$ cat config.mk
export PLATFORM = ihp-sg13g2
export DESIGN_NAME = gnr_attractor_ctrl
export DESIGN_NICKNAME = d
export VERILOG_FILES = /design/src/rtl/gnr_attractor_ctrl.sv
export SDC_FILE = /design/constraint.sdc
export NUM_CORES = 1
export LEC_CHECK = 0
export BUFFER_PORTS_ARGS = -buffer_cell sg13g2_buf_2
export CELL_PAD_IN_SITES_DETAIL_PLACEMENT = 2
export CELL_PAD_IN_SITES_GLOBAL_PLACEMENT = 2
export CORE_ASPECT_RATIO = 0.7
export CORE_MARGIN = 20
export CORE_UTILIZATION = 37
export DETAILED_ROUTE_END_ITERATION = 8
export PLACE_DENSITY = 0.81
export SLEW_MARGIN = 40
export SYNTH_ARGS = -nofsm -noshare
export SYNTH_HDL_FRONTEND = slang
export SYNTH_SLANG_ARGS = --single-unit
export TNS_END_PERCENT = 10
$ cat constraint.sdc
create_clock -name clk -period 2 [get_ports clk]
set_input_delay 0.2 -clock clk [delete_from_list [all_inputs] [get_ports clk]]
set_output_delay 0.2 -clock clk [all_outputs]
set_load 0.005 [all_outputs]
$ cat src/rtl/gnr_attractor_ctrl.sv
// Floyd-style attractor search sequencer for one bank of dual-state Boolean network nodes.
// Drives load/step strobes into the node bank and measures transient length and period.
module gnr_attractor_ctrl #(
  parameter int N_NODES   = 8,
  parameter int CNT_W     = 16,
  parameter int MAX_STEPS = 1000
) (
  input  logic               clk,
  input  logic               rst,
  input  logic               start,
  input  logic               abort,
  input  logic [N_NODES-1:0] init_vec,
  input  logic [N_NODES-1:0] s0_vec,
  input  logic [N_NODES-1:0] s1_vec,
  output logic               reset_nos,
  output logic [N_NODES-1:0] init_state,
  output logic               start_s0,
  output logic               start_s1,
  output logic               busy,
  output logic               done,
  output logic               found,
  output logic               timeout,
  output logic [CNT_W-1:0]   steps,
  output logic [CNT_W-1:0]   period,
  output logic [N_NODES-1:0] attractor,
  output logic [2:0]         dbg_state
);

  typedef enum logic [2:0] {
    S_IDLE   = 3'd0,
    S_LOAD   = 3'd1,
    S_RUN    = 3'd2,
    S_PERIOD = 3'd3,
    S_DONE   = 3'd4
  } state_t;

  localparam logic [CNT_W-1:0] LP_MAX = CNT_W'(MAX_STEPS);
  localparam logic [CNT_W-1:0] LP_ONE = CNT_W'(1);
  localparam logic [CNT_W-1:0] LP_TWO = CNT_W'(2);

  state_t           r_state;
  logic [CNT_W-1:0] r_step_cnt;
  logic [CNT_W-1:0] r_period_cnt;

  logic w_vec_eq;
  logic w_run_match;
  logic w_period_match;
  logic w_step_lim;
  logic w_period_lim;

  // Counts 0 and 1 are skipped: after a single pulse tortoise and hare agree trivially.
  assign w_vec_eq       = (s0_vec == s1_vec);
  assign w_run_match    = (r_step_cnt >= LP_TWO) && w_vec_eq;
  assign w_period_match = (r_period_cnt >= LP_ONE) && w_vec_eq;
  assign w_step_lim     = (r_step_cnt == LP_MAX);
  assign w_period_lim   = (r_period_cnt == LP_MAX);
  assign dbg_state      = r_state;

  always_ff @(posedge clk or negedge rst) begin
    if (!rst) begin
      r_state      <= S_IDLE;
      r_step_cnt   <= '0;
      r_period_cnt <= '0;
      reset_nos    <= 1'b0;
      init_state   <= '0;
      start_s0     <= 1'b0;
      start_s1     <= 1'b0;
      busy         <= 1'b0;
      done         <= 1'b0;
      found        <= 1'b0;
      timeout      <= 1'b0;
      steps        <= '0;
      period       <= '0;
      attractor    <= '0;
    end else begin
      reset_nos <= 1'b0;
      start_s0  <= 1'b0;
      start_s1  <= 1'b0;
      done      <= 1'b0;
      if (abort && (r_state != S_IDLE)) begin
        r_state <= S_IDLE;
        busy    <= 1'b0;
      end else begin
        case (r_state)
          S_IDLE: begin
            if (start) begin
              init_state   <= init_vec;
              found        <= 1'b0;
              timeout      <= 1'b0;
              steps        <= '0;
              period       <= '0;
              attractor    <= '0;
              r_step_cnt   <= '0;
              r_period_cnt <= '0;
              reset_nos    <= 1'b1;
              busy         <= 1'b1;
              r_state      <= S_LOAD;
            end
          end
          S_LOAD: begin
            r_state <= S_RUN;
          end
          S_RUN: begin
            if (w_run_match) begin
              attractor <= s0_vec;
              steps     <= r_step_cnt;
              r_state   <= S_PERIOD;
            end else if (w_step_lim) begin
              timeout <= 1'b1;
              steps   <= r_step_cnt;
              busy    <= 1'b0;
              done    <= 1'b1;
              r_state <= S_DONE;
            end else begin
              start_s0   <= 1'b1;
              start_s1   <= 1'b1;
              r_step_cnt <= r_step_cnt + LP_ONE;
            end
          end
          S_PERIOD: begin
            // Tortoise stays parked on the attractor; only the hare walks the cycle.
            if (w_period_match) begin
              found   <= 1'b1;
              period  <= r_period_cnt;
              busy    <= 1'b0;
              done    <= 1'b1;
              r_state <= S_DONE;
            end else if (w_period_lim) begin
              timeout <= 1'b1;
              period  <= '0;
              busy    <= 1'b0;
              done    <= 1'b1;
              r_state <= S_DONE;
            end else begin
              start_s1     <= 1'b1;
              r_period_cnt <= r_period_cnt + LP_ONE;
            end
          end
          S_DONE: begin
            r_state <= S_IDLE;
          end
          default: begin
            busy    <= 1'b0;
            r_state <= S_IDLE;
          end
        endcase
      end
    end
  end

endmodule

==> impl_metrics.csv, run 1 <==
group,metric,value,unit
status,status,"finished with violations",
status,violations,"fanout limit",
power_and_ir_drop,p_per_area,605,nW/um^2
timing,rsz0062_at_grt,"no",
global_route,grt_overflow,0,
die,tap_cells,0,
clocking,htree_levels,4,
worst_setup_path,rr_worst_depth,8,
synthesis,netlist_area,7740,sq um
routing,wl_per_cell,31.9,microns
job,drv_cap,0,
routing,ant_nets,0,
hold_path,min_from,"s0_vec[0]",
global_route,grt_first_pass_wirelength,29500,microns
clocking,post-cts-setup-buffers,0,
worst_setup_path,cp.arrival,2.02,ns
place,place.gp.congestion,0.525,
routing,routed_via_density,6.27,
worst_setup_path,crit_family,"simple AND/OR/NAND/NOR gates",
clocking,cts_tree,"done",
global_route,grt.total_usage,0.0749,
clocking,cts_buffer_depth,2,
timing,finalCritPeriodShare,0.918,
timing,setup_viol,0,
worst_setup_path,critPathKind,"flop to flop",
worst_setup_path,crit_fanout,8,
timing,finalSetupTns,0,ns
global_route,antenna_found_initial,0,
cells_and_area,fill_cells,1293,
worst_setup_path,path_common_cell,"o21ai_1",
worst_setup_path,regToRegEndpoint,"period[11]$_DFFE_PN0P_",
routing,via_count,3656,
clocking,hold_buffers,0,
worst_setup_path,worst_path_max_delay_cell,"o21ai_1",
hold_path,min_to,"attractor[0]$_DFFE_PN0P_",
timing,hold_violations,0,
synthesis,synth_cell_types,28,
die,core_area,20200,sq um
timing,layout_min_cycle_time,1.84,ns
die,dieArea,34300,sq um
power_and_ir_drop,leakagePower,712,nW
synthesis,ys_seq_elements,90,
timing,tightestPinTransition,0.420,ns
hold_path,hold_depth,3,
routing,drc_errors,0,
synthesis,netlist_instances,446,
cells_and_area,syn2layout_area_growth,22.9,%
worst_setup_path,crit_buf_inv,2,
die,ios,86,
clocking,root_buffer,"buf_8",
synthesis,yosysWarnings,1,
clocking,cts_resized,0,
place,dpl.hpwl,14200,microns
routing,drtPass1Iterations,4,
die,initial_core_util,0.383,
place,placed_cell_area,8710,sq um
routing,drt-initial-drc-count,153,
timing,clock-skew-final,0.00671,ns
die,die_w,213,microns
synthesis,syn-mean-instance-area,17.3,sq um
hold_path,min_path_type,"primary input to flop",
synthesis,yosysSeqAreaShare,0.570,
die,die_h,161,microns
clocking,worstSkewPairLatency,0.30,ns
clocking,cts_buffers,17,
worst_setup_path,crit_path_end_kind,"flop",
clocking,clock-sinks,90,
synthesis,synthesis.nets,474,
timing,hold_ws,0.0922,ns
worst_setup_path,rrSetupSlack,0.16,ns
timing,drv_fanout,1,
die,num_rows,31,
power_and_ir_drop,vdd_drop_max,11500,uV
worst_setup_path,startpoint_type,"flop",
global_route,grt_max_degree,17,
worst_setup_path,rr_startpoint,"r_period_cnt[14]$_DFFE_PN0P_",
routing,finalWirelength,18600,microns
worst_setup_path,crit_required,2.18,ns
cells_and_area,final_nets,607,
cells_and_area,final_cell_area,9510,sq um
timing,drv_slew,0,
clocking,clkSlewWorstSetupHoldPaths,0.03,ns
worst_setup_path,cp_slowest_stage_delay,0.30,ns
worst_setup_path,crit_chain,"or4_1 > nor4_2 > and3_1 > o21ai_1 > o21ai_1 > buf_1 > a22oi_1 > inv_1",
cells_and_area,final_core_util,0.471,
timing,slew_headroom,0.833,
cells_and_area,drive_above_1_share,0.187,
place,io_buffer_count,85,
global_route,grt_pass1_vias,4133,
timing,fmax,545,MHz
cells_and_area,n_antenna_cell,0,
synthesized netlist by cell type, drive strengths merged:
library cell  number  share of area
nand3             30          0.035
nor2b              7         0.0082
xnor2              2         0.0038
and4               4         0.0075
a21o               5         0.0082
nor4              12          0.020
nor2              38          0.036
xor2              20          0.038
or4                4         0.0075
dfrbpq            90           0.57
a221oi             3         0.0056
nand2b             4         0.0047
nand2             36          0.034
or3                5         0.0082
mux2              11          0.026
a21oi             16          0.019
o21ai             52          0.061
buf               22          0.021
nor3               6         0.0070
inv               41          0.029
and3               1         0.0016
a22oi             19          0.027
nand4              8          0.011
or2                5         0.0059
and2               5         0.0059
sequential cells by signal, indices dropped and copies added (netlist names):
name and cells:
attractor 8, busy 1, dbg_state 3, done 1
found 1, init_state 8, period 16, r_period_cnt 16
r_step_cnt 16, reset_nos 1, start_s0 1, start_s1 1
steps 16, timeout 1
how the worst max path moves through the flow:
stage,depth (start not counted),end,start
after floorplan,8,r_period_cnt[15]$_DFFE_PN0P_,r_period_cnt[0]$_DFFE_PN0P_
after global placement,8,period[14]$_DFFE_PN0P_,s0_vec[5]
after detailed placement,8,period[14]$_DFFE_PN0P_,s0_vec[7]
after CTS,8,r_period_cnt[15]$_DFFE_PN0P_,r_period_cnt[14]$_DFFE_PN0P_
after global routing,8,period[0]$_DFFE_PN0P_,r_period_cnt[14]$_DFFE_PN0P_
final,8,period[11]$_DFFE_PN0P_,r_period_cnt[14]$_DFFE_PN0P_
tightest hold or removal path: stages:
cell     delay [ns]
buf_2          0.07
nand2_1        0.04
o21ai_1        0.05
layout make-up:
cell class              count  area (sq um)  share of cell area
repair buffers            136          1150               0.121
multi-input cells         293          2940               0.309
flip-flops and latches     90          4410               0.464
clock inverters             6          32.7             0.00344
inverters                  41           223              0.0235
clock buffers              17           749              0.0788
cells in the final DEF (no fill, tap or decap), drive strengths merged:
| cell | count |
|---|---|
| a22oi | 19 |
| dfrbpq | 90 |
| or3 | 5 |
| nand2 | 36 |
| nand2b | 4 |
| and4 | 4 |
| nor2b | 7 |
| mux2 | 11 |
| and3 | 1 |
| xor2 | 20 |
| xnor2 | 2 |
| buf | 153 |
| inv | 47 |
| nor4 | 12 |
| and2 | 5 |
| o21ai | 52 |
| nor2 | 38 |
| nand4 | 8 |
| a21o | 5 |
| nor3 | 6 |
| or4 | 4 |
| a21oi | 16 |
| nand3 | 30 |
| a221oi | 3 |
| or2 | 5 |
cell families after synthesis:
group,count (synthesis),share of synthesized area
AND/OR/NAND/NOR,165,0.193
AO/OA/AOI/OAI,95,0.120
flip-flops,90,0.570
buffers and inverters,63,0.0502
XOR/XNOR,22,0.0413
multiplexers,11,0.0258
per-stage QoR:
stage          total power, W  cells  setup slack (ns)
6_report              0.00575    583             0.163
5_1_grt               0.00600    583           0.00839
4_1_cts               0.00579    581             0.124
3_5_place_dp          0.00399    558             0.121
3_3_place_gp          0.00394    558             0.189
2_1_floorplan         0.00350    446             0.442
per-layer routing:
layer	track usage	routed length, microns	part of all wire	vias up
Metal1	-	-	-	1880
Metal3	0.127	8750	0.47	12
Metal5	0	0	0	-
Metal2	0.178	9780	0.53	1764
Metal4	0.000260	76	0.0041	0
where the power goes:
part           internal, W  switching, W  total, W
clock network      0.00121      0.000564   0.00177
logic             0.000409      0.000670   0.00108
registers          0.00279      0.000115   0.00290
Power figures use the tool's default switching activity.
==> inputs of run 2 (changes only) <==
--- a/config.mk
+++ b/config.mk
@@ -10,9 +10,9 @@
 export CELL_PAD_IN_SITES_GLOBAL_PLACEMENT = 2
 export CORE_ASPECT_RATIO = 0.7
 export CORE_MARGIN = 20
-export CORE_UTILIZATION = 37
+export CORE_UTILIZATION = 40
 export DETAILED_ROUTE_END_ITERATION = 8
-export PLACE_DENSITY = 0.81
+export PLACE_DENSITY = 0.87
 export SLEW_MARGIN = 40
 export SYNTH_ARGS = -nofsm -noshare
 export SYNTH_HDL_FRONTEND = slang
==> constraint.sdc (replaced) <==
create_clock -name clk -period 2.2 [get_ports clk]
set_input_delay 0.22 -clock clk [delete_from_list [all_inputs] [get_ports clk]]
set_output_delay 0.22 -clock clk [all_outputs]
set_load 0.005 [all_outputs]
==> run 2 against run 1 <==
The flow still finishes with violations (fanout limit); sequential cell count did not move; die area fell by 5.9%; clock skew fell by 0.0012 ns; critical path depth did not move; clock power fell by 9%; clock-buffer cell count did not move.
==> impl_metrics.csv, run 2 (synthesized netlist as in run 1, its figures left out) <==
group,metric,value,unit
cells_and_area,n_antenna_cell,0,
die,die_w,206,microns
worst_setup_path,startpoint_type,"flop",
clocking,clkSlewWorstSetupHoldPaths,0.03,ns
routing,wl_metal2,9770,microns
global_route,antenna_found_initial,0,
status,violations,"fanout limit",
clocking,cts_resized,0,
timing,rsz0062_at_grt,"no",
global_route,grt_first_pass_wirelength,29200,microns
worst_setup_path,crit_buf_inv,1,
die,tap_cells,0,
worst_setup_path,crit_path_end_kind,"flop",
timing,hold_violations,0,
clocking,cts_buffers,17,
hold_path,min_path_type,"primary input to flop",
worst_setup_path,cp.arrival,2.23,ns
cells_and_area,mostFrequentLayoutCells,"dfrbpq_1, buf_2, o21ai_1",
global_route,grt.total_usage,0.0800,
cells_and_area,multiInputGateArea,2940,sq um
cells_and_area,final_common_cell,"dfrbpq_1",
global_route,grt_overflow,0,
job,drv_cap,0,
routing,drtPass1Iterations,5,
timing,slew_headroom,0.763,
routing,routed_via_density,6.37,
die,dieArea,32200,sq um
timing,layout_min_cycle_time,2.05,ns
clocking,htree_levels,4,
cells_and_area,drive_above_1_share,0.186,
timing,tightestPinTransition,0.595,ns
die,num_rows,30,
power_and_ir_drop,vdd_drop_max,5800,uV
cells_and_area,final-seq-area,4410,sq um
clocking,post-cts-setup-buffers,0,
routing,top_layer_used,"Metal5",
clocking,root_buffer,"buf_8",
place,placed_cell_area,8680,sq um
timing,finalSetupTns,0,ns
routing,ant_nets,0,
routing,wl_per_cell,32.6,microns
worst_setup_path,crit_fanout,7,
routing,drt-initial-drc-count,121,
timing,clock-skew-final,0.00549,ns
worst_setup_path,crit_required,2.37,ns
timing,timing.final.ws_setup,0.146,ns
clocking,cts_tree,"done",
place,io_buffer_count,85,
worst_setup_path,cp_slowest_stage_delay,0.55,ns
worst_setup_path,crit_family,"simple AND/OR/NAND/NOR gates",
cells_and_area,final_nets,599,
worst_setup_path,worst_path_max_delay_cell,"a221oi_1",
timing,setup_viol,0,
routing,wl_metal4,108,microns
worst_setup_path,critPathKind,"flop to flop",
cells_and_area,final_cell_area,9460,sq um
die,die_h,156,microns
routing,via_count,3663,
clocking,hold_buffers,0,
cells_and_area,syn2layout_area_growth,22.3,%
die,initial_core_util,0.412,
clocking,worstSkewPairLatency,0.30,ns
power_and_ir_drop,leakagePower,633,nW
die,core_area,18800,sq um
timing,finalCritPeriodShare,0.934,
cells_and_area,fill_cells,1142,
place,place.gp.congestion,0.505,
timing,fmax,487,MHz
routing,wl_metal3,8880,microns
status,status,"finished with violations",
timing,hold_ws,0.113,ns
global_route,grt_pass1_vias,4038,
clocking,clock-sinks,90,
power_and_ir_drop,p_per_area,553,nW/um^2
timing,drv_slew,0,
die,ios,86,
routing,drc_errors,0,
routing,finalWirelength,18800,microns
timing,drv_fanout,1,
worst_setup_path,crit_chain,"or4_1 > nor4_2 > nand3_1 > a221oi_1 > buf_8 > nand4_1 > xor2_1 > nor2_1",
global_route,grt_max_degree,17,
clocking,cts_buffer_depth,2,
place,post-place-ws,0.210,ns
cells_and_area,final_core_util,0.504,
place,dpl.hpwl,14200,microns
## run 2: tightest hold or removal path, stage by stage
cell and delay [ns]:
buf_2 0.06, nand2_1 0.04, o21ai_1 0.05
## run 2: stage by stage
| step | std cells | power [W] |
|---|---|---|
| 6_report | 575 | 0.00523 |
| 5_1_grt | 575 | 0.00544 |
| 4_1_cts | 575 | 0.00526 |
| 3_5_place_dp | 552 | 0.00362 |
| 3_3_place_gp | 552 | 0.00356 |
| 2_1_floorplan | 446 | 0.00318 |
## run 2: where the power goes
group	switching (W)	internal (W)	total, W
clock network	0.000517	0.00110	0.00161
registers	0.000103	0.00253	0.00264
logic	0.000618	0.000365	0.000983
## run 2: cell type report
type | instances | area share
sequential | 90 | 0.466
inverter | 41 | 0.0236
clock inverter | 6 | 0.00345
clock buffer | 17 | 0.0792
multi-input combinational | 293 | 0.311
timing repair buffer | 128 | 0.117
## run 2: routing by layer
metal,GRT usage,up-vias
Metal5,0,-
Metal3,0.134,32
Metal1,-,1873
Metal2,0.193,1756
Metal4,0,2
## run 2: final timing paths
path,endpoint,cells after the start,start,slack [ns]
min in group asynchronous,attractor[4]$_DFFE_PN0P_,1,rst,0.18
hold reg to reg,attractor[5]$_DFFE_PN0P_,2,attractor[5]$_DFFE_PN0P_,0.29
setup / recovery,r_period_cnt[12]$_DFFE_PN0P_,8,r_period_cnt[4]$_DFFE_PN0P_,0.15
hold / removal,attractor[5]$_DFFE_PN0P_,3,s0_vec[5],0.11
setup reg to reg,r_period_cnt[12]$_DFFE_PN0P_,8,r_period_cnt[4]$_DFFE_PN0P_,0.15
max in group asynchronous,period[13]$_DFFE_PN0P_,4,rst,1.36
